<file path="src/rtl/debug_uart_tx.sv">
// Debug UART transmitter: sends a 9-byte frame (0xA5, seven snapshotted debug
// bytes, XOR checksum) as 8N1 characters, LSB first, with a registered tx line.
module debug_uart_tx #(
    parameter int CLKS_PER_BIT = 434
) (
    input  logic       clk,
    input  logic       nreset,
    input  logic       start,
    input  logic [7:0] debug_port1,
    input  logic [7:0] debug_port2,
    input  logic [7:0] debug_port3,
    input  logic [7:0] debug_port4,
    input  logic [7:0] debug_port5,
    input  logic [7:0] debug_port6,
    input  logic [7:0] debug_port7,
    output logic       tx,
    output logic       busy,
    output logic       done
);

    localparam int                BAUD_W    = $clog2(CLKS_PER_BIT);
    localparam logic [BAUD_W-1:0] BAUD_LAST = BAUD_W'(CLKS_PER_BIT - 1);
    localparam logic [BAUD_W-1:0] BAUD_ONE  = BAUD_W'(1);
    localparam logic [BAUD_W-1:0] BAUD_ZERO = '0;
    localparam logic [7:0]        SYNC_BYTE = 8'hA5;
    localparam logic [3:0]        LAST_BYTE = 4'd8;
    localparam logic [2:0]        LAST_BIT  = 3'd7;

    typedef enum logic [1:0] {
        IDLE      = 2'd0,
        START_BIT = 2'd1,
        DATA_BITS = 2'd2,
        STOP_BIT  = 2'd3
    } state_t;

    // Frame checksum: XOR of the seven snapshot bytes.
    function automatic logic [7:0] xor_fold(input logic [6:0][7:0] bytes);
        return bytes[0] ^ bytes[1] ^ bytes[2] ^ bytes[3] ^
               bytes[4] ^ bytes[5] ^ bytes[6];
    endfunction

    state_t            state_q, state_d;
    logic [3:0]        byte_idx_q, byte_idx_d;
    logic [2:0]        bit_idx_q, bit_idx_d;
    logic [BAUD_W-1:0] baud_q, baud_d;
    logic [6:0][7:0]   snap_q, snap_d;
    logic              tx_q, tx_d;
    logic              busy_q, busy_d;
    logic              done_q, done_d;

    logic [7:0]        cur_byte_s;
    logic [7:0]        checksum_s;
    logic [2:0]        next_bit_s;
    logic              bit_end_s;

    // Select the byte currently on the line from the frame position.
    always_comb begin
        checksum_s = xor_fold(snap_q);
        case (byte_idx_q)
            4'd0:    cur_byte_s = SYNC_BYTE;
            4'd1:    cur_byte_s = snap_q[0];
            4'd2:    cur_byte_s = snap_q[1];
            4'd3:    cur_byte_s = snap_q[2];
            4'd4:    cur_byte_s = snap_q[3];
            4'd5:    cur_byte_s = snap_q[4];
            4'd6:    cur_byte_s = snap_q[5];
            4'd7:    cur_byte_s = snap_q[6];
            4'd8:    cur_byte_s = checksum_s;
            default: cur_byte_s = SYNC_BYTE;
        endcase
    end

    // Next-state logic; tx_d is the level the line takes for the coming bit.
    always_comb begin
        state_d    = state_q;
        byte_idx_d = byte_idx_q;
        bit_idx_d  = bit_idx_q;
        baud_d     = baud_q;
        snap_d     = snap_q;
        tx_d       = tx_q;
        done_d     = 1'b0;
        bit_end_s  = (baud_q == BAUD_LAST);
        next_bit_s = bit_idx_q + 3'd1;

        case (state_q)
            IDLE: begin
                if (start) begin
                    state_d    = START_BIT;
                    snap_d     = {debug_port7, debug_port6, debug_port5,
                                  debug_port4, debug_port3, debug_port2,
                                  debug_port1};
                    byte_idx_d = 4'd0;
                    bit_idx_d  = 3'd0;
                    baud_d     = BAUD_ZERO;
                    tx_d       = 1'b0;
                end else begin
                    tx_d       = 1'b1;
                end
            end
            START_BIT: begin
                if (bit_end_s) begin
                    state_d   = DATA_BITS;
                    baud_d    = BAUD_ZERO;
                    bit_idx_d = 3'd0;
                    tx_d      = cur_byte_s[0];
                end else begin
                    baud_d    = baud_q + BAUD_ONE;
                end
            end
            DATA_BITS: begin
                if (bit_end_s) begin
                    baud_d = BAUD_ZERO;
                    if (bit_idx_q == LAST_BIT) begin
                        state_d   = STOP_BIT;
                        bit_idx_d = 3'd0;
                        tx_d      = 1'b1;
                    end else begin
                        bit_idx_d = next_bit_s;
                        tx_d      = cur_byte_s[next_bit_s];
                    end
                end else begin
                    baud_d = baud_q + BAUD_ONE;
                end
            end
            STOP_BIT: begin
                if (bit_end_s) begin
                    baud_d = BAUD_ZERO;
                    if (byte_idx_q == LAST_BYTE) begin
                        state_d    = IDLE;
                        byte_idx_d = 4'd0;
                        done_d     = 1'b1;
                        tx_d       = 1'b1;
                    end else begin
                        state_d    = START_BIT;
                        byte_idx_d = byte_idx_q + 4'd1;
                        tx_d       = 1'b0;
                    end
                end else begin
                    baud_d = baud_q + BAUD_ONE;
                end
            end
            default: begin
                state_d = IDLE;
                tx_d    = 1'b1;
            end
        endcase

        busy_d = (state_d != IDLE);
    end

    // State, counters, snapshot and output registers.
    always_ff @(posedge clk or negedge nreset) begin
        if (!nreset) begin
            state_q    <= IDLE;
            byte_idx_q <= 4'd0;
            bit_idx_q  <= 3'd0;
            baud_q     <= BAUD_ZERO;
            snap_q     <= '0;
            tx_q       <= 1'b1;
            busy_q     <= 1'b0;
            done_q     <= 1'b0;
        end else begin
            state_q    <= state_d;
            byte_idx_q <= byte_idx_d;
            bit_idx_q  <= bit_idx_d;
            baud_q     <= baud_d;
            snap_q     <= snap_d;
            tx_q       <= tx_d;
            busy_q     <= busy_d;
            done_q     <= done_d;
        end
    end

    assign tx   = tx_q;
    assign busy = busy_q;
    assign done = done_q;

endmodule
</file>
<file path="config.mk">
export PLATFORM = asap7
export DESIGN_NAME = debug_uart_tx
export DESIGN_NICKNAME = d
export VERILOG_FILES = /design/src/rtl/debug_uart_tx.sv
export SDC_FILE = /design/constraint.sdc
export NUM_CORES = 1
export LEC_CHECK = 0
export BUFFER_PORTS_ARGS = -buffer_cell BUFx2_ASAP7_75t_R
export CELL_PAD_IN_SITES_DETAIL_PLACEMENT = 2
export CELL_PAD_IN_SITES_GLOBAL_PLACEMENT = 2
export CORE_MARGIN = 1.5
export CORE_UTILIZATION = 44
export CORNER = BC
export CTS_CLUSTER_DIAMETER = 15
export DETAILED_ROUTE_END_ITERATION = 8
export PLACE_DENSITY = 0.95
export SLEW_MARGIN = 25
export SYNTH_ARGS = -nofsm -noshare
export SYNTH_HDL_FRONTEND = slang
export SYNTH_SLANG_ARGS = --single-unit
</file>
<file path="constraint.sdc">
# times in ps, capacitances in fF
create_clock -name clk -period 605 [get_ports clk]
set_input_delay 90.75 -clock clk [delete_from_list [all_inputs] [get_ports clk]]
set_output_delay 90.75 -clock clk [all_outputs]
set_load 0.5 [all_outputs]
</file>
; ---- Word-level counts from Yosys, hierarchy flattened
; Cells that the tools add are included.
[word_totals]
inputBits = 59
ff_bits = 77
out_inout_bits = 3
word_cells = 81
[classes]
n_lt_le_gt_ge = 1
n_reduce_logical = 9
n_eq_ne = 17
n_bitwise = 6
n_addsub = 3
muxes = 31
[op_table]
columns = operator, n
row1 = case mux 8 bit (8 select lines), 1
row2 = bitwise XOR 8 bit, 6
row3 = two-way mux 9 bit, 2
row4 = case mux 9 bit (2 select lines), 1
row5 = equality test 4 x 3 -> 1 bit (second input constant), 4
row6 = two-way mux 3 bit, 4
row7 = two-way mux 4 bit, 3
row8 = two-way mux 1 bit, 10
row9 = two-way mux 2 bit, 5
row10 = adder 9 x 1 -> 9 bit (second input constant), 1
row11 = equality test 9 bit (second input constant), 1
row12 = case mux 3 bit (3 select lines), 1
row13 = equality test 4 x 2 -> 1 bit (second input constant), 2
row14 = inequality test 2 bit (second input constant), 4
row15 = case mux 2 bit (4 select lines), 1
row16 = case mux 4 bit (2 select lines), 1
row17 = AND reduction 3 bit, 2
row18 = adder 4 x 1 -> 4 bit (second input constant), 1
row19 = equality test 2 bit (second input constant), 2
row20 = equality test 4 x 1 -> 1 bit (second input constant), 1
row21 = equality test 4 bit (second input constant), 1
row22 = < comparator 3 x 4 -> 1 bit (second input constant), 1
row23 = case mux 1 bit (4 select lines), 1
row24 = AND reduction 4 bit, 1
row25 = other kinds (9), 10

; ---- Depth between registers and ports, before layout
; Gate-level depths: netlist of run 1.
[logic_depth]
ltp_word = 12
ltp_mapped = 9
mapped_depth_nobuf = 8

; ---- Worst setup path before layout of run 1
; No wires, ideal clock.
[synth_timing]
kind = register to register
from = register byte_idx_q[3]
to = register tx_q (netlist: tx)
path_stages_with_launch = 10
setup_slack_ps = 360.5
synth_period_minus_slack_ps = 244.5
path_buffers = 1
t_required_ps = 590.4
arrival_time_ps = 229.9
setup_time_ps = 14.6
path_cell_list = DFFASRHQNx1 -> INVx3 -> BUFx6f -> OR4x1 -> OA22x2 -> OA211x2 -> OA211x2 -> OA211x2 -> AOI21x1 -> OA21x2
[synth_between]
elab_chain_cells = 7
elab_cells_between_ends = 17
classes_between = eq/ne: 8 / mux: 9
[synth_rtl]
columns = item, line
row1 = "start, declared", 43  ; logic [3:0] byte_idx_q, byte_idx_d;
row2 = "start signal, assigned", 164  ; byte_idx_q <= byte_idx_d;
row3 = equality test 4 bit (tied with other cells), "59, 128"
row4 = case mux 8 bit (8 select lines), 59  ; case (byte_idx_q)
row5 = binary-select mux 1 bit (select 3 bit), 119  ; tx_d = cur_byte_s[next_bit_s];
row6 = two-way mux 1 bit (implied by the code), 119
row7 = two-way mux 1 bit, 113  ; if (bit_idx_q == LAST_BIT) begin
row8 = two-way mux 1 bit, 111  ; if (bit_end_s) begin
row9 = case mux 1 bit (4 select lines) *, 85  ; case (state_q)
row10 = "end signal, assigned", 168  ; tx_q <= tx_d;
row11 = "end, declared", 47  ; logic tx_q, tx_d;
; Every way passes the cells marked *; elsewhere a longest branch is shown, timed or not. The select of a mux whose other input is x is not followed.
; A chain may end at the register's enable or synchronous reset.

; ---- Worst setup path after layout of run 1
[layout_timing]
from = register state_q[0]
to = register snap_q[39] (netlist name)
[layout_between]
elab_chain_cells = 2
[layout_rtl]
columns = item, line
row1 = "start, declared", 42  ; state_t state_q, state_d;
row2 = "start signal, assigned", 163  ; state_q <= state_d;
row3 = zero test 2 bit, 85
row4 = AND reduction 2 bit (no line), n/a
row5 = "end signal, assigned", 167  ; snap_q <= snap_d;
row6 = "end, declared", 46  ; logic [6:0][7:0] snap_q, snap_d;
; Every way passes these cells.

==> results of run 1 <==
## sequential cells by signal, indices dropped and copies added, names as in the netlist
| signal | cells |
|---|---|
| state_q | 2 |
| bit_idx_q | 3 |
| byte_idx_q | 4 |
| busy | 1 |
| baud_q | 9 |
| snap_q | 56 |
| tx | 1 |
| done | 1 |
## cells in the final DEF (no fill, tap or decap), types with 11 or more instances in the layout
cell	instances
AO21x1_ASAP7_75t_R	81
BUFx2_ASAP7_75t_R	62
DFFASRHQNx1_ASAP7_75t_R	77
INVx1_ASAP7_75t_R	25
NAND2x1_ASAP7_75t_R	19
NOR2x1_ASAP7_75t_R	58
OA21x2_ASAP7_75t_R	13
OA22x2_ASAP7_75t_R	12
OR3x1_ASAP7_75t_R	15
OR4x1_ASAP7_75t_R	11
TIEHIx1_ASAP7_75t_R	77
XNOR2x2_ASAP7_75t_R	42
## layer usage
| layer | part of all wire [%] | routed length [um] | vias to the layer above | GRT usage [%] |
|---|---|---|---|---|
| M7 | 0 | 0 | - | 0 |
| M6 | 0 | 0 | 0 | 0 |
| M4 | 6.6 | 102 | 43 | 2.39 |
| M5 | 2.7 | 42 | 0 | 2.27 |
| M2 | 39 | 608 | 2837 | 17.9 |
| M1 | - | - | 1758 | - |
| M3 | 51 | 792 | 214 | 16.5 |
## worst min-delay path by stage
stage,start,end,cells after the start
floorplan,baud_q[0],baud_q[0],1
global placement,baud_q[0],baud_q[0],1
detailed placement,baud_q[0],baud_q[0],1
CTS,baud_q[0],baud_q[0],1
global route,baud_q[0],baud_q[0],1
finish,baud_q[0],baud_q[0],1
## metrics by stage
step,power [mW],util (%),cell area [um2],setup WS [ps]
floorplan,0.677,-,70.9,360
global placement,0.714,50.9,76.5,298
detailed placement,0.725,51.4,77.2,306
CTS,0.841,52.3,78.6,305
global route,0.864,52.3,78.6,286
finish,0.837,52.3,78.6,299
## cell usage after synthesis (9+ instances only)
cell type	number	area, um2
INVx1_ASAP7_75t_R	25	1.09
OR4x1_ASAP7_75t_R	11	1.12
OR2x2_ASAP7_75t_R	9	0.787
AND2x2_ASAP7_75t_R	10	0.875
DFFASRHQNx1_ASAP7_75t_R	77	29.2
XNOR2x2_ASAP7_75t_R	42	6.74
OA22x2_ASAP7_75t_R	12	1.75
OA21x2_ASAP7_75t_R	13	1.33
AND3x1_ASAP7_75t_R	11	0.962
AO21x1_ASAP7_75t_R	81	7.09
OR3x1_ASAP7_75t_R	15	1.31
BUFx2_ASAP7_75t_R	18	1.31
NAND2x1_ASAP7_75t_R	19	1.66
NOR2x1_ASAP7_75t_R	58	5.07
## area by class of cell
| type | count | area (um2) |
|---|---|---|
| Inverter | 26 | 1.17 |
| Tie cell | 77 | 3.37 |
| Sequential cell | 77 | 29.2 |
| Clock buffer | 11 | 1.17 |
| Multi-Input combinational cell | 330 | 35.6 |
| Fill cell | 993 | 71.6 |
| Clock inverter | 4 | 0.292 |
| Tap cell | 90 | 2.62 |
| Timing Repair Buffer | 64 | 5.23 |
## cell families after synthesis
logic type	Yosys count
AOI/OAI and AO/OA	140
buffers and inverters	46
xor gates and xnor gates	50
other	1
and+or+nand+nor	140
DFF	77
## power breakdown
part,total (mW),switching (mW),internal (mW)
combinational,0.398,0.123,0.275
clock,0.115,0.0664,0.0484
sequential,0.324,0.0774,0.247
==> metrics.md, run 1 <==
| Metric | Value |
|---|---|
| Initial core utilization | `45.0%` |
| Final Hold Viols | `0` |
| Die Ht | `15.4 um` |
| IO Count | `62` |
| Clock transition at path regs | `between 15 and 20 ps` |
| Rows | `45` |
| Mean cell area of the mapped netlist | `0.149 um2` |
| Crit path cell chain | `AND3x2, BUFx6f, NOR2x1, AO21x1` |
| Number of flip-flops and latches in the synthesized netlist | `77` |
| Layout net count | `644` |
| Pwr Density | `10600 mW/mm2` |
| Pin count of the biggest net entering global routing | `57` |
| Slew at the pin with the worst max-slew slack | `around 220 ps` |
| WP buf/inv | `1` |
| Final Cycle Share | `50.5%` |
| Register-to-register setup slack | `roughly 300 ps` |
| Category of the most critical setup path | `reg2reg` |
| TritonCTS clock tree | `built` |
| RD Place Congestion | `about 0.54` |
| Number of buffers inserted by port buffering | `61` |
| Number of remaining DRC errors | `0` |
| Critical path endpoint category | `flip-flop` |
| Final setup violation count | `0` |
| Initial DRC Count | `between 100 and 150` |
| Area inside the core boundary | `about 150 um2` |
| Crit path capture | `snap_q[39]` |
| Number of global-route vias before repair | `approximately 4.7k` |
| Worst slew margin | `31.2%` |
| Level count of the clock H-tree | `3` |
| Post-synthesis share of cell area spent on and, or, nand and nor gates | `18.7%` |
| Most common flop cell mapped by yosys | `DFFASRHQNx1_ASAP7_75t_R` |
| Total via count after detailed routing | `4852` |
| Cell at the root of the clock tree | `BUFx4_ASAP7_75t_R` |
| Combinational family with the most area after synthesis | `compound AO/OA/AOI/OAI gates` |
| Sum Neg Setup Slack | `0 ps` |
| End of the worst register-to-register path | `snap_q[39]` |
| Number of search-and-repair iterations in the first detailed-routing pass | `4` |
| Data arrival at the endpoint of the critical path | `349 ps` |
| Kind of cell adding the most delay to the critical path | `simple AND/OR/NAND/NOR gates` |
| Maximum resistive drop on vdd | `approximately 0.0022 V` |
| WL/cell | `2.28 um` |
| Hold Path Class | `reg2reg` |
| Adder-Cell Fraction of Synth Area | `0%` |
| Clock latency at the later pin of the worst-skew pair | `a little under 50 ps` |
| Complex-gate fraction of the synthesized area | `between 20% and 30%` |
| Final global-route overflow total | `0` |
| Stage delay of the slowest cell on the critical path | `89 ps` |
| Proportion of register bits with asynchronous set or reset after synthesis | `100%` |
| First-pass GRT wire length | `2500 um` |
| Max-cap violations | `0` |
| Number of standard cells after synthesis | `454` |
| # hold bufs at CTS | `0` |
| Run status | `complete, no violations` |
| Count of cells along the worst register-to-register path | `4` |
| Peak fanout along the critical path | `56` |
| Worst hold-check slack | `43.1 ps` |
| Max Clock Skew | `between 3 and 4 ps` |
| Unrepaired setup endpoints after global routing | `false` |
| Number of nets with antenna violations after detailed routing | `0` |
| Leakage power | `41.4 nW` |
| Proportion of layout cells with a drive suffix above 1 | `32.4%` |
| Antenna diode instance count | `0` |
| Sequential area share after synthesis | `43.2%` |
| Final cell count without fillers | `slightly below 700` |
| Post-DP HPWL | `between 1000 and 1500 um` |
| Number of distinct library cells after synthesis | `33` |
| Synthesized-area fraction occupied by xor and xnor cells | `roughly an eighth` |
| Number of warnings issued by yosys | `1` |
| Setup repair bufs after CTS | `0` |
| Total standard cell area after synthesis | `67.6 um2` |
| Via-to-Cell Ratio | `7.15` |
| Start point of the critical path | `state_q[0]` |
| Area Growth Syn to Fin | `16.4%` |
| Cell depth of the worst setup path | `4` |
| Aggregate routed wire length | `about 1500 um` |
| Buffer depth of the longest clock path | `2` |
| Instance count after placement with tap cells included | `664` |
| Post-layout minimum cycle time | `306 ps` |
| Highest-delay cell along the critical path | `AND3x2_ASAP7_75t_R` |
| Required time of the worst setup path | `around 650 ps` |
| Die outline width | `15.4 um` |
| Number of cells upsized or downsized after cts | `0` |
| Launching element type of the critical path | `flip-flop` |
| Number of pins exceeding their max-slew limit in the final report | `0` |
| Die area | `237 um2` |
| Launching point of the worst reg2reg path | `state_q[0]` |
| F_max | `3270 MHz` |
| Number of clock buffers inserted by TritonCTS | `9` |
| Total routing resource utilization after global routing | `8.02%` |
| Clk sink count | `77` |
(Power assumes the default switching activity.)
==> run 2, diff against run 1 <==
--- a/config.mk
+++ b/config.mk
@@ -9,11 +9,11 @@
 export CELL_PAD_IN_SITES_DETAIL_PLACEMENT = 2
 export CELL_PAD_IN_SITES_GLOBAL_PLACEMENT = 2
 export CORE_MARGIN = 1.5
-export CORE_UTILIZATION = 44
+export CORE_UTILIZATION = 36
 export CORNER = BC
 export CTS_CLUSTER_DIAMETER = 15
 export DETAILED_ROUTE_END_ITERATION = 8
-export PLACE_DENSITY = 0.95
+export PLACE_DENSITY = 0.84
 export SLEW_MARGIN = 25
 export SYNTH_ARGS = -nofsm -noshare
 export SYNTH_HDL_FRONTEND = slang
==> constraint.sdc (replaced) <==
# times in ps, capacitances in fF
create_clock -name clk -period 270 [get_ports clk]
set_input_delay 40.5 -clock clk [delete_from_list [all_inputs] [get_ports clk]]
set_output_delay 40.5 -clock clk [all_outputs]
set_load 0.5 [all_outputs]
==> run 2 against run 1 <==
Compared with the run above:
- final cell count is 4.6% higher
- critical path depth rose by 4
- worst setup slack worse by 290 ps
- highest routed layer unchanged
- critical path type unchanged
- core utilization shrank 8.6 points
- first-iteration DRC count rose by 2.4%
- non-clock buffer count grew 20
- sequential power increased by 120%
- wire length grew 3.6%
==> metrics.md, run 2 (synthesis gave the netlist of run 1 again) <==
| Metric | Value |
|---|---|
| Data arrival at the endpoint of the critical path | `291 ps (-58 ps)` |
| Number of clock buffers inserted by TritonCTS | `9 (unchanged)` |
| WP buf/inv | `1 (unchanged)` |
| Total routing resource utilization after global routing | `7.12% (-0.90 points)` |
| Peak fanout along the critical path | `7 (-88%)` |
| Post-Place Worst Slack | `16.3 ps (-290 ps)` |
| F_max | `3890 MHz (+19%)` |
| Net Switching | `0.607 mW (+130%)` |
| Clock power frac | `15.8% (+2.1 points)` |
| Setup repair bufs after CTS | `0 (unchanged)` |
| Die outline width | `16.7 um (+8.5%)` |
| Rows | `50 (+11%)` |
| Final standard cell utilization of the core | `43.7% (-8.6 points)` |
| Int Power | `1.32 mW (+130%)` |
| Number of inserted filler cells in the final layout | `1124 (+13%)` |
| Slew at the pin with the worst max-slew slack | `106 ps (-114 ps)` |
| Pwr Density | `23900 mW/mm2 (+120%)` |
| Proportion of layout cells with a drive suffix above 1 | `34.8% (+2.3 points)` |
| Initial core utilization | `36.6% (-8.3 points)` |
| Stage delay of the slowest cell on the critical path | `62 ps (-28 ps)` |
| Top reg by flops | `snap_q` |
| Final cell count without fillers | `710 (+4.6%)` |
| Launching element type of the critical path | `flip-flop` |
| Fraction of power consumed by combinational cells | `46.6% (-1.0 points)` |
| Cell at the root of the clock tree | `BUFx4_ASAP7_75t_R` |
| Most common cell after layout, fill and taps aside | `AO21x1_ASAP7_75t_R` |
| Instance count after placement with tap cells included | `691 (+4.1%)` |
| Area inside the core boundary | `184 um2 (+23%)` |
| Top library cells by usage in the layout, fill and taps aside | `AO21x1_ASAP7_75t_R, DFFASRHQNx1_ASAP7_75t_R, TIEHIx1_ASAP7_75t_R` |
| Clock latency at the later pin of the worst-skew pair | `48 ps (about the same)` |
| Layout net count | `664 (+3.1%)` |
| Number of nets with antenna violations after detailed routing | `0 (unchanged)` |
| Relative contribution of sequential cells to total power | `37.6% (-1.1 points)` |
| Final global-route overflow total | `0 (unchanged)` |
| Number of global-route vias before repair | `4764 (+1.6%)` |
| Number of pins exceeding their max-slew limit in the final report | `0 (unchanged)` |
| Level count of the clock H-tree | `3 (unchanged)` |
| Sum Neg Setup Slack | `0 ps (unchanged)` |
| Unrepaired setup endpoints after global routing | `false` |
| Max-cap violations | `0 (unchanged)` |
| Die area | `279 um2 (+18%)` |
| RD Place Congestion | `0.575 (+7.3%)` |
| Run status | `complete, no violations` |
| Hold Path Class | `in2reg` |
| Critical path endpoint category | `flip-flop` |
| First-pass GRT wire length | `2580 um (+3.2%)` |
| Max Clock Skew | `3.19 ps (-0.275 ps)` |
| Clock transition at path regs | `19 ps (about the same)` |
| Leakage power | `43.7 nW (+5.4%)` |
| Buffer depth of the longest clock path | `2 (unchanged)` |
| Aggregate routed wire length | `1600 um (+3.6%)` |
| Number of buffers inserted by port buffering | `61 (unchanged)` |
| Regs by FF count | `snap_q (56), baud_q (9), byte_idx_q (4)` |
| Total via count after detailed routing | `4830 (-0.45%)` |
| TritonCTS clock tree | `built` |
| Worst slew margin | `66.9% (+36 points)` |
| Pin count of the biggest net entering global routing | `45 (-21%)` |
| Final setup violation count | `0 (unchanged)` |
| Kind of cell adding the most delay to the critical path | `compound AO/OA/AOI/OAI gates` |
| Number of flip-flops in the largest register | `56 (unchanged)` |
| Category of the most critical setup path | `reg2reg` |
| Final Hold Viols | `0 (unchanged)` |
| Number of search-and-repair iterations in the first detailed-routing pass | `3 (-1)` |
| Cell mode on critical path | `OA211x2_ASAP7_75t_R` |
| Clk sink count | `77 (unchanged)` |
| Initial DRC Count | `128 (+2.4%)` |
| Final Cycle Share | `95.3% (+45 points)` |
| Number of cells upsized or downsized after cts | `0 (unchanged)` |
| Maximum resistive drop on vdd | `0.00476 V (+120%)` |
| WL/cell | `2.25 um (-0.96%)` |
| Post-DP HPWL | `1250 um (+4.9%)` |
| Switch share | `31.5% (-0.42 points)` |
| Highest-delay cell along the critical path | `DFFASRHQNx1_ASAP7_75t_R` |
| Crit path cell chain | `BUFx3, OR4x1, OA22x2, OA211x2, OA211x2, OA211x2, AOI21x1, OA21x2` |
| Number of remaining DRC errors | `0 (unchanged)` |
| Die Ht | `16.7 um (+8.5%)` |
| Antenna diode instance count | `0 (unchanged)` |
| Via-to-Cell Ratio | `6.80 (-4.8%)` |
| Area Growth Syn to Fin | `19.3%` |
| Required time of the worst setup path | `304 ps (-344 ps)` |
| Post-layout minimum cycle time | `257 ps (-48.5 ps)` |
| IO Count | `62 (unchanged)` |
| Post-layout worst setup margin | `12.7 ps (-286 ps)` |
## run 2: changes by cell type in the layout (fill, tap and decap cells not counted), sizes merged
cell	change
BUF	+23
INV	-2
## run 2: power by group through the flow
stage	Clock, mW	Sequential, mW	Combinational [mW]
floorplan	0	0.700	0.816
global route	0.318	0.736	0.931
CTS	0.308	0.727	0.899
finish	0.303	0.725	0.899
global placement	0	0.734	0.882
detailed placement	0	0.736	0.897
## run 2: what timing repair did
action | in CTS | in global routing
hold endpoints to repair | 0 | 3
hold buffers | 0 | 3
setup endpoints to repair | 0 | 0
## run 2: worst paths after layout
check,from,to,slack [ps],depth (start not counted)
worst max-delay path,byte_idx_q[0],tx,13,8
worst min-delay path,debug_port3[0],snap_q[16],3,2
worst max register to register,byte_idx_q[0],tx,13,8
worst min register to register,baud_q[0],baud_q[0],43,1
max in group asynchronous,nreset,snap_q[26],186,2
min in group asynchronous,nreset,baud_q[1],6,1
## run 2: cell type report
cell class	instances	area (um2)	area share, %
repair buffers	84	6.59	8.17
flip-flops and latches	77	29.2	36.2
well taps	100	2.92	3.62
multi-input cells	330	35.6	44.1
inverters	26	1.17	1.45
clock inverters	2	0.175	0.217
tie cells	77	3.37	4.18
clock buffers	14	1.65	2.04
## run 2: routing by layer
metal,up-vias,GRT usage [%],wire length (um)
M5,0,1.78,37
M2,2789,15.6,641
M7,-,0,0
M1,1799,-,-
M3,201,14.9,820
M6,0,0,0
M4,41,2.17,102
## run 2: metrics by stage
step | total power [mW] | hold WS, ps | cell area [um2]
finish | 1.93 | 3.04 | 80.6
global route | 1.98 | 0.127 | 80.6
CTS | 1.93 | 1.36 | 80.4
detailed placement | 1.63 | 43.2 | 78.6
global placement | 1.62 | 42.5 | 78.6
floorplan | 1.52 | 14.7 | 70.9
## run 2: worst reg2reg max path: stages, from the launching register on
cell                     delay [ps]
DFFASRHQNx1_ASAP7_75t_R          62
BUFx3_ASAP7_75t_R                24
OR4x1_ASAP7_75t_R                36
OA22x2_ASAP7_75t_R               23
OA211x2_ASAP7_75t_R              25
OA211x2_ASAP7_75t_R              25
OA211x2_ASAP7_75t_R              23
AOI21x1_ASAP7_75t_R               9
OA21x2_ASAP7_75t_R               17
==> run 3, diff against run 2 <==
--- a/config.mk
+++ b/config.mk
@@ -6,14 +6,16 @@
 export NUM_CORES = 1
 export LEC_CHECK = 0
 export BUFFER_PORTS_ARGS = -buffer_cell BUFx2_ASAP7_75t_R
+export CAP_MARGIN = 10
 export CELL_PAD_IN_SITES_DETAIL_PLACEMENT = 2
 export CELL_PAD_IN_SITES_GLOBAL_PLACEMENT = 2
 export CORE_MARGIN = 1.5
-export CORE_UTILIZATION = 36
+export CORE_UTILIZATION = 40
 export CORNER = BC
 export CTS_CLUSTER_DIAMETER = 15
 export DETAILED_ROUTE_END_ITERATION = 8
-export PLACE_DENSITY = 0.84
+export GPL_TIMING_DRIVEN = 0
+export PLACE_DENSITY = 0.88
 export SLEW_MARGIN = 25
 export SYNTH_ARGS = -nofsm -noshare
 export SYNTH_HDL_FRONTEND = slang
==> constraint.sdc (replaced) <==
# times in ps, capacitances in fF
create_clock -name clk -period 287 [get_ports clk]
set_input_delay 43.05 -clock clk [delete_from_list [all_inputs] [get_ports clk]]
set_output_delay 43.05 -clock clk [all_outputs]
set_load 0.5 [all_outputs]
==> run 3 against run 2 <==
Compared with the run above:
- core utilization rose by 5.3 points
- clock skew barely moved
- non-clock buffer count did not move
- final area barely moved
- critical path depth rose by 1
- largest cell class unchanged
- largest power group unchanged
- highest routed layer unchanged
==> metrics.md, run 3 (synthesis gave the netlist of run 1 again) <==
| Metric | Value |
|---|---|
| Run status | `complete, no violations` |
| Initial DRC Count | `143 (+12%)` |
| Data arrival at the endpoint of the critical path | `300 ps (+9 ps)` |
| Total via count after detailed routing | `4888 (+1.2%)` |
| Top library cells by usage in the layout, fill and taps aside | `BUFx2_ASAP7_75t_R, AO21x1_ASAP7_75t_R, DFFASRHQNx1_ASAP7_75t_R, TIEHIx1_ASAP7_75t_R, NOR2x1_ASAP7_75t_R` |
| First-pass GRT wire length | `2690 um (+4.1%)` |
| Final setup violation count | `0 (unchanged)` |
| Final global-route overflow total | `0 (unchanged)` |
| Die Ht | `16.0 um (-4.2%)` |
| TritonCTS clock tree | `built` |
| Post-layout minimum cycle time | `265 ps (+7.61 ps)` |
| Number of clock buffers inserted by TritonCTS | `9 (unchanged)` |
| Number of remaining DRC errors | `0 (unchanged)` |
| Register-to-register setup slack | `22 ps (+9 ps)` |
| Launching point of the worst reg2reg path | `byte_idx_q[3]` |
| Worst slew margin | `77.4% (+10 points)` |
| Total routing resource utilization after global routing | `8.20% (+1.1 points)` |
| Startpoint of the lowest-slack hold path | `debug_port4[5]` |
| Slew at the pin with the worst max-slew slack | `72.4 ps (-33.4 ps)` |
| Area Growth Syn to Fin | `19.3% (about the same)` |
| Area inside the core boundary | `164 um2 (-11%)` |
| Number of inserted filler cells in the final layout | `1075 (-4.4%)` |
| Global-route track usage on M4 | `2.24% (+0.076 points)` |
| Unrepaired setup endpoints after global routing | `false` |
| Pwr Density | `22500 mW/mm2 (-5.7%)` |
| Aggregate routed wire length | `1710 um (+6.6%)` |
| Number of nets with antenna violations after detailed routing | `0 (unchanged)` |
| Number of global-route vias before repair | `4832 (+1.4%)` |
| Rows | `47 (-6.0%)` |
| Max-cap violations | `0 (unchanged)` |
| Die outline width | `16.0 um (-4.2%)` |
| Sum Neg Setup Slack | `0 ps (unchanged)` |
| Level count of the clock H-tree | `3 (unchanged)` |
| Peak fanout along the critical path | `10 (+3)` |
| Number of flip-flops in the largest register | `56 (unchanged)` |
| Required time of the worst setup path | `322 ps (+19 ps)` |
| Antenna diode instance count | `0 (unchanged)` |
| Clock transition at path regs | `20 ps (about the same)` |
| F_max | `3780 MHz (-2.9%)` |
| Via-to-Cell Ratio | `6.94 (+2.1%)` |
| Start point of the critical path | `byte_idx_q[3]` |
| Number of cells upsized or downsized after cts | `0 (unchanged)` |
| RD Place Congestion | `0.535 (-7.0%)` |
| Worst hold-check slack | `4.60 ps (+1.56 ps)` |
| Initial core utilization | `41.1% (+4.4 points)` |
| Maximum resistive drop on vdd | `0.00433 V (-9.0%)` |
| Max Clock Skew | `3.22 ps (+0.0287 ps)` |
| Final Cycle Share | `92.3% (-3.0 points)` |
| Number of search-and-repair iterations in the first detailed-routing pass | `4 (+1)` |
| Number of pins exceeding their max-slew limit in the final report | `0 (unchanged)` |
| Cell at the root of the clock tree | `BUFx4_ASAP7_75t_R` |
| Hold Path Class | `in2reg` |
| Regs by FF count | `snap_q (56), baud_q (9), byte_idx_q (4)` |
| Overall power | `1.82 mW (-5.7%)` |
| Critical path endpoint category | `flip-flop` |
| Leakage power | `43.4 nW (-0.65%)` |
| Number of cells on the worst hold path | `2 (unchanged)` |
| Count of cells along the worst register-to-register path | `9 (+1)` |
| Final Hold Viols | `0 (unchanged)` |
| Buffer depth of the longest clock path | `2 (unchanged)` |
| Setup repair bufs after CTS | `0 (unchanged)` |
| Clock latency at the later pin of the worst-skew pair | `48 ps (about the same)` |
| Proportion of layout cells with a drive suffix above 1 | `34.6% (-0.16 points)` |
| Top reg by flops | `snap_q` |
| IO Count | `62 (unchanged)` |
| Most Used Layer, Global Route | `M2` |
| Clk sink count | `77 (unchanged)` |
| Die area | `256 um2 (-8.2%)` |
| Worst Hold Endpoint | `snap_q[29]` |
| Launching element type of the critical path | `flip-flop` |
| Number of buffers inserted by port buffering | `61 (unchanged)` |
| Final standard cell utilization of the core | `49.0% (+5.3 points)` |
| Pin count of the biggest net entering global routing | `33 (-27%)` |
| Category of the most critical setup path | `reg2reg` |
| Post-DP HPWL | `1360 um (+8.2%)` |
| End of the worst register-to-register path | `tx` |
| Layout net count | `664 (unchanged)` |
| WL/cell | `2.42 um (+7.5%)` |
| M3 track utilization from global routing | `17.5% (+2.6 points)` |
| Grt M2 use | `17.8% (+2.1 points)` |
## run 3: cell types whose count changed in the layout (fill, tap and decap cells not counted)
| cell | change |
|---|---|
| INVx4_ASAP7_75t_R | +2 |
| BUFx8_ASAP7_75t_R | -2 |
| AND3x1_ASAP7_75t_R | +1 |
| BUFx3_ASAP7_75t_R | -17 |
| AND3x2_ASAP7_75t_R | -1 |
| BUFx6f_ASAP7_75t_R | -1 |
| BUFx16f_ASAP7_75t_R | +2 |
| BUFx2_ASAP7_75t_R | +15 |
| BUFx12_ASAP7_75t_R | +1 |
## run 3: metrics by stage
stage | cells | worst slack, ps | instance area [um2]
floorplan | 530 | 42.5 | 70.9
global placement | 685 | 27.3 | 78.1
detailed placement | 687 | 25.7 | 78.7
CTS | 704 | 23.5 | 80.6
global route | 704 | 13.8 | 80.6
finish | 704 | 22.1 | 80.6
## run 3: critical path, cell delays in order, from the launching register on
cell	delay (ps)
DFFASRHQNx1_ASAP7_75t_R	63
INVx3_ASAP7_75t_R	10
BUFx6f_ASAP7_75t_R	17
OR4x1_ASAP7_75t_R	37
OA22x2_ASAP7_75t_R	23
OA211x2_ASAP7_75t_R	25
OA211x2_ASAP7_75t_R	25
OA211x2_ASAP7_75t_R	23
AOI21x1_ASAP7_75t_R	10
OA21x2_ASAP7_75t_R	17
## run 3: timing repair
item | in CTS | in global routing
setup endpoints to repair | 0 | 0
hold buffers | 1 | 0
hold endpoints to repair | 3 | 0
## run 3: worst max path at each step
stage / end / slack [ps] / cells past startpoint
2_1_floorplan: tx / 42 / 9
3_3_place_gp: tx / 27 / 9
3_5_place_dp: tx / 26 / 9
4_1_cts: tx / 24 / 9
5_1_grt: tx / 14 / 8
6_report: tx / 22 / 9
## run 3: metal layers
| metal | routed length, um | part of all wire, % | vias to the layer above |
|---|---|---|---|
| M7 | 0 | 0 | - |
| M3 | 894 | 52 | 181 |
| M6 | 0 | 0 | 0 |
| M1 | - | - | 1799 |
| M5 | 42 | 2.5 | 0 |
| M4 | 97 | 5.7 | 40 |
| M2 | 671 | 39 | 2868 |
## run 3: layout make-up
| type | count | area (um2) | area share, % |
|---|---|---|---|
| Buffer | 20 | 1.60 | 1.99 |
| Clock buffer | 12 | 1.46 | 1.81 |
| Clock inverter | 4 | 0.350 | 0.434 |
| Inverter | 26 | 1.17 | 1.45 |
| Multi-Input combinational cell | 330 | 35.6 | 44.1 |
| Sequential cell | 77 | 29.2 | 36.2 |
| Tap cell | 94 | 2.74 | 3.40 |
| Tie cell | 77 | 3.37 | 4.18 |
| Timing Repair Buffer | 64 | 5.16 | 6.40 |
## run 3: report_power, final
part | internal (mW) | total (mW) | leakage [nW] | switching [mW]
sequential | 0.519 | 0.680 | 8.66 | 0.161
clock | 0.135 | 0.287 | 1.45 | 0.152
combinational | 0.581 | 0.850 | 33.3 | 0.269
total | 1.24 | 1.82 | 43.4 | 0.582
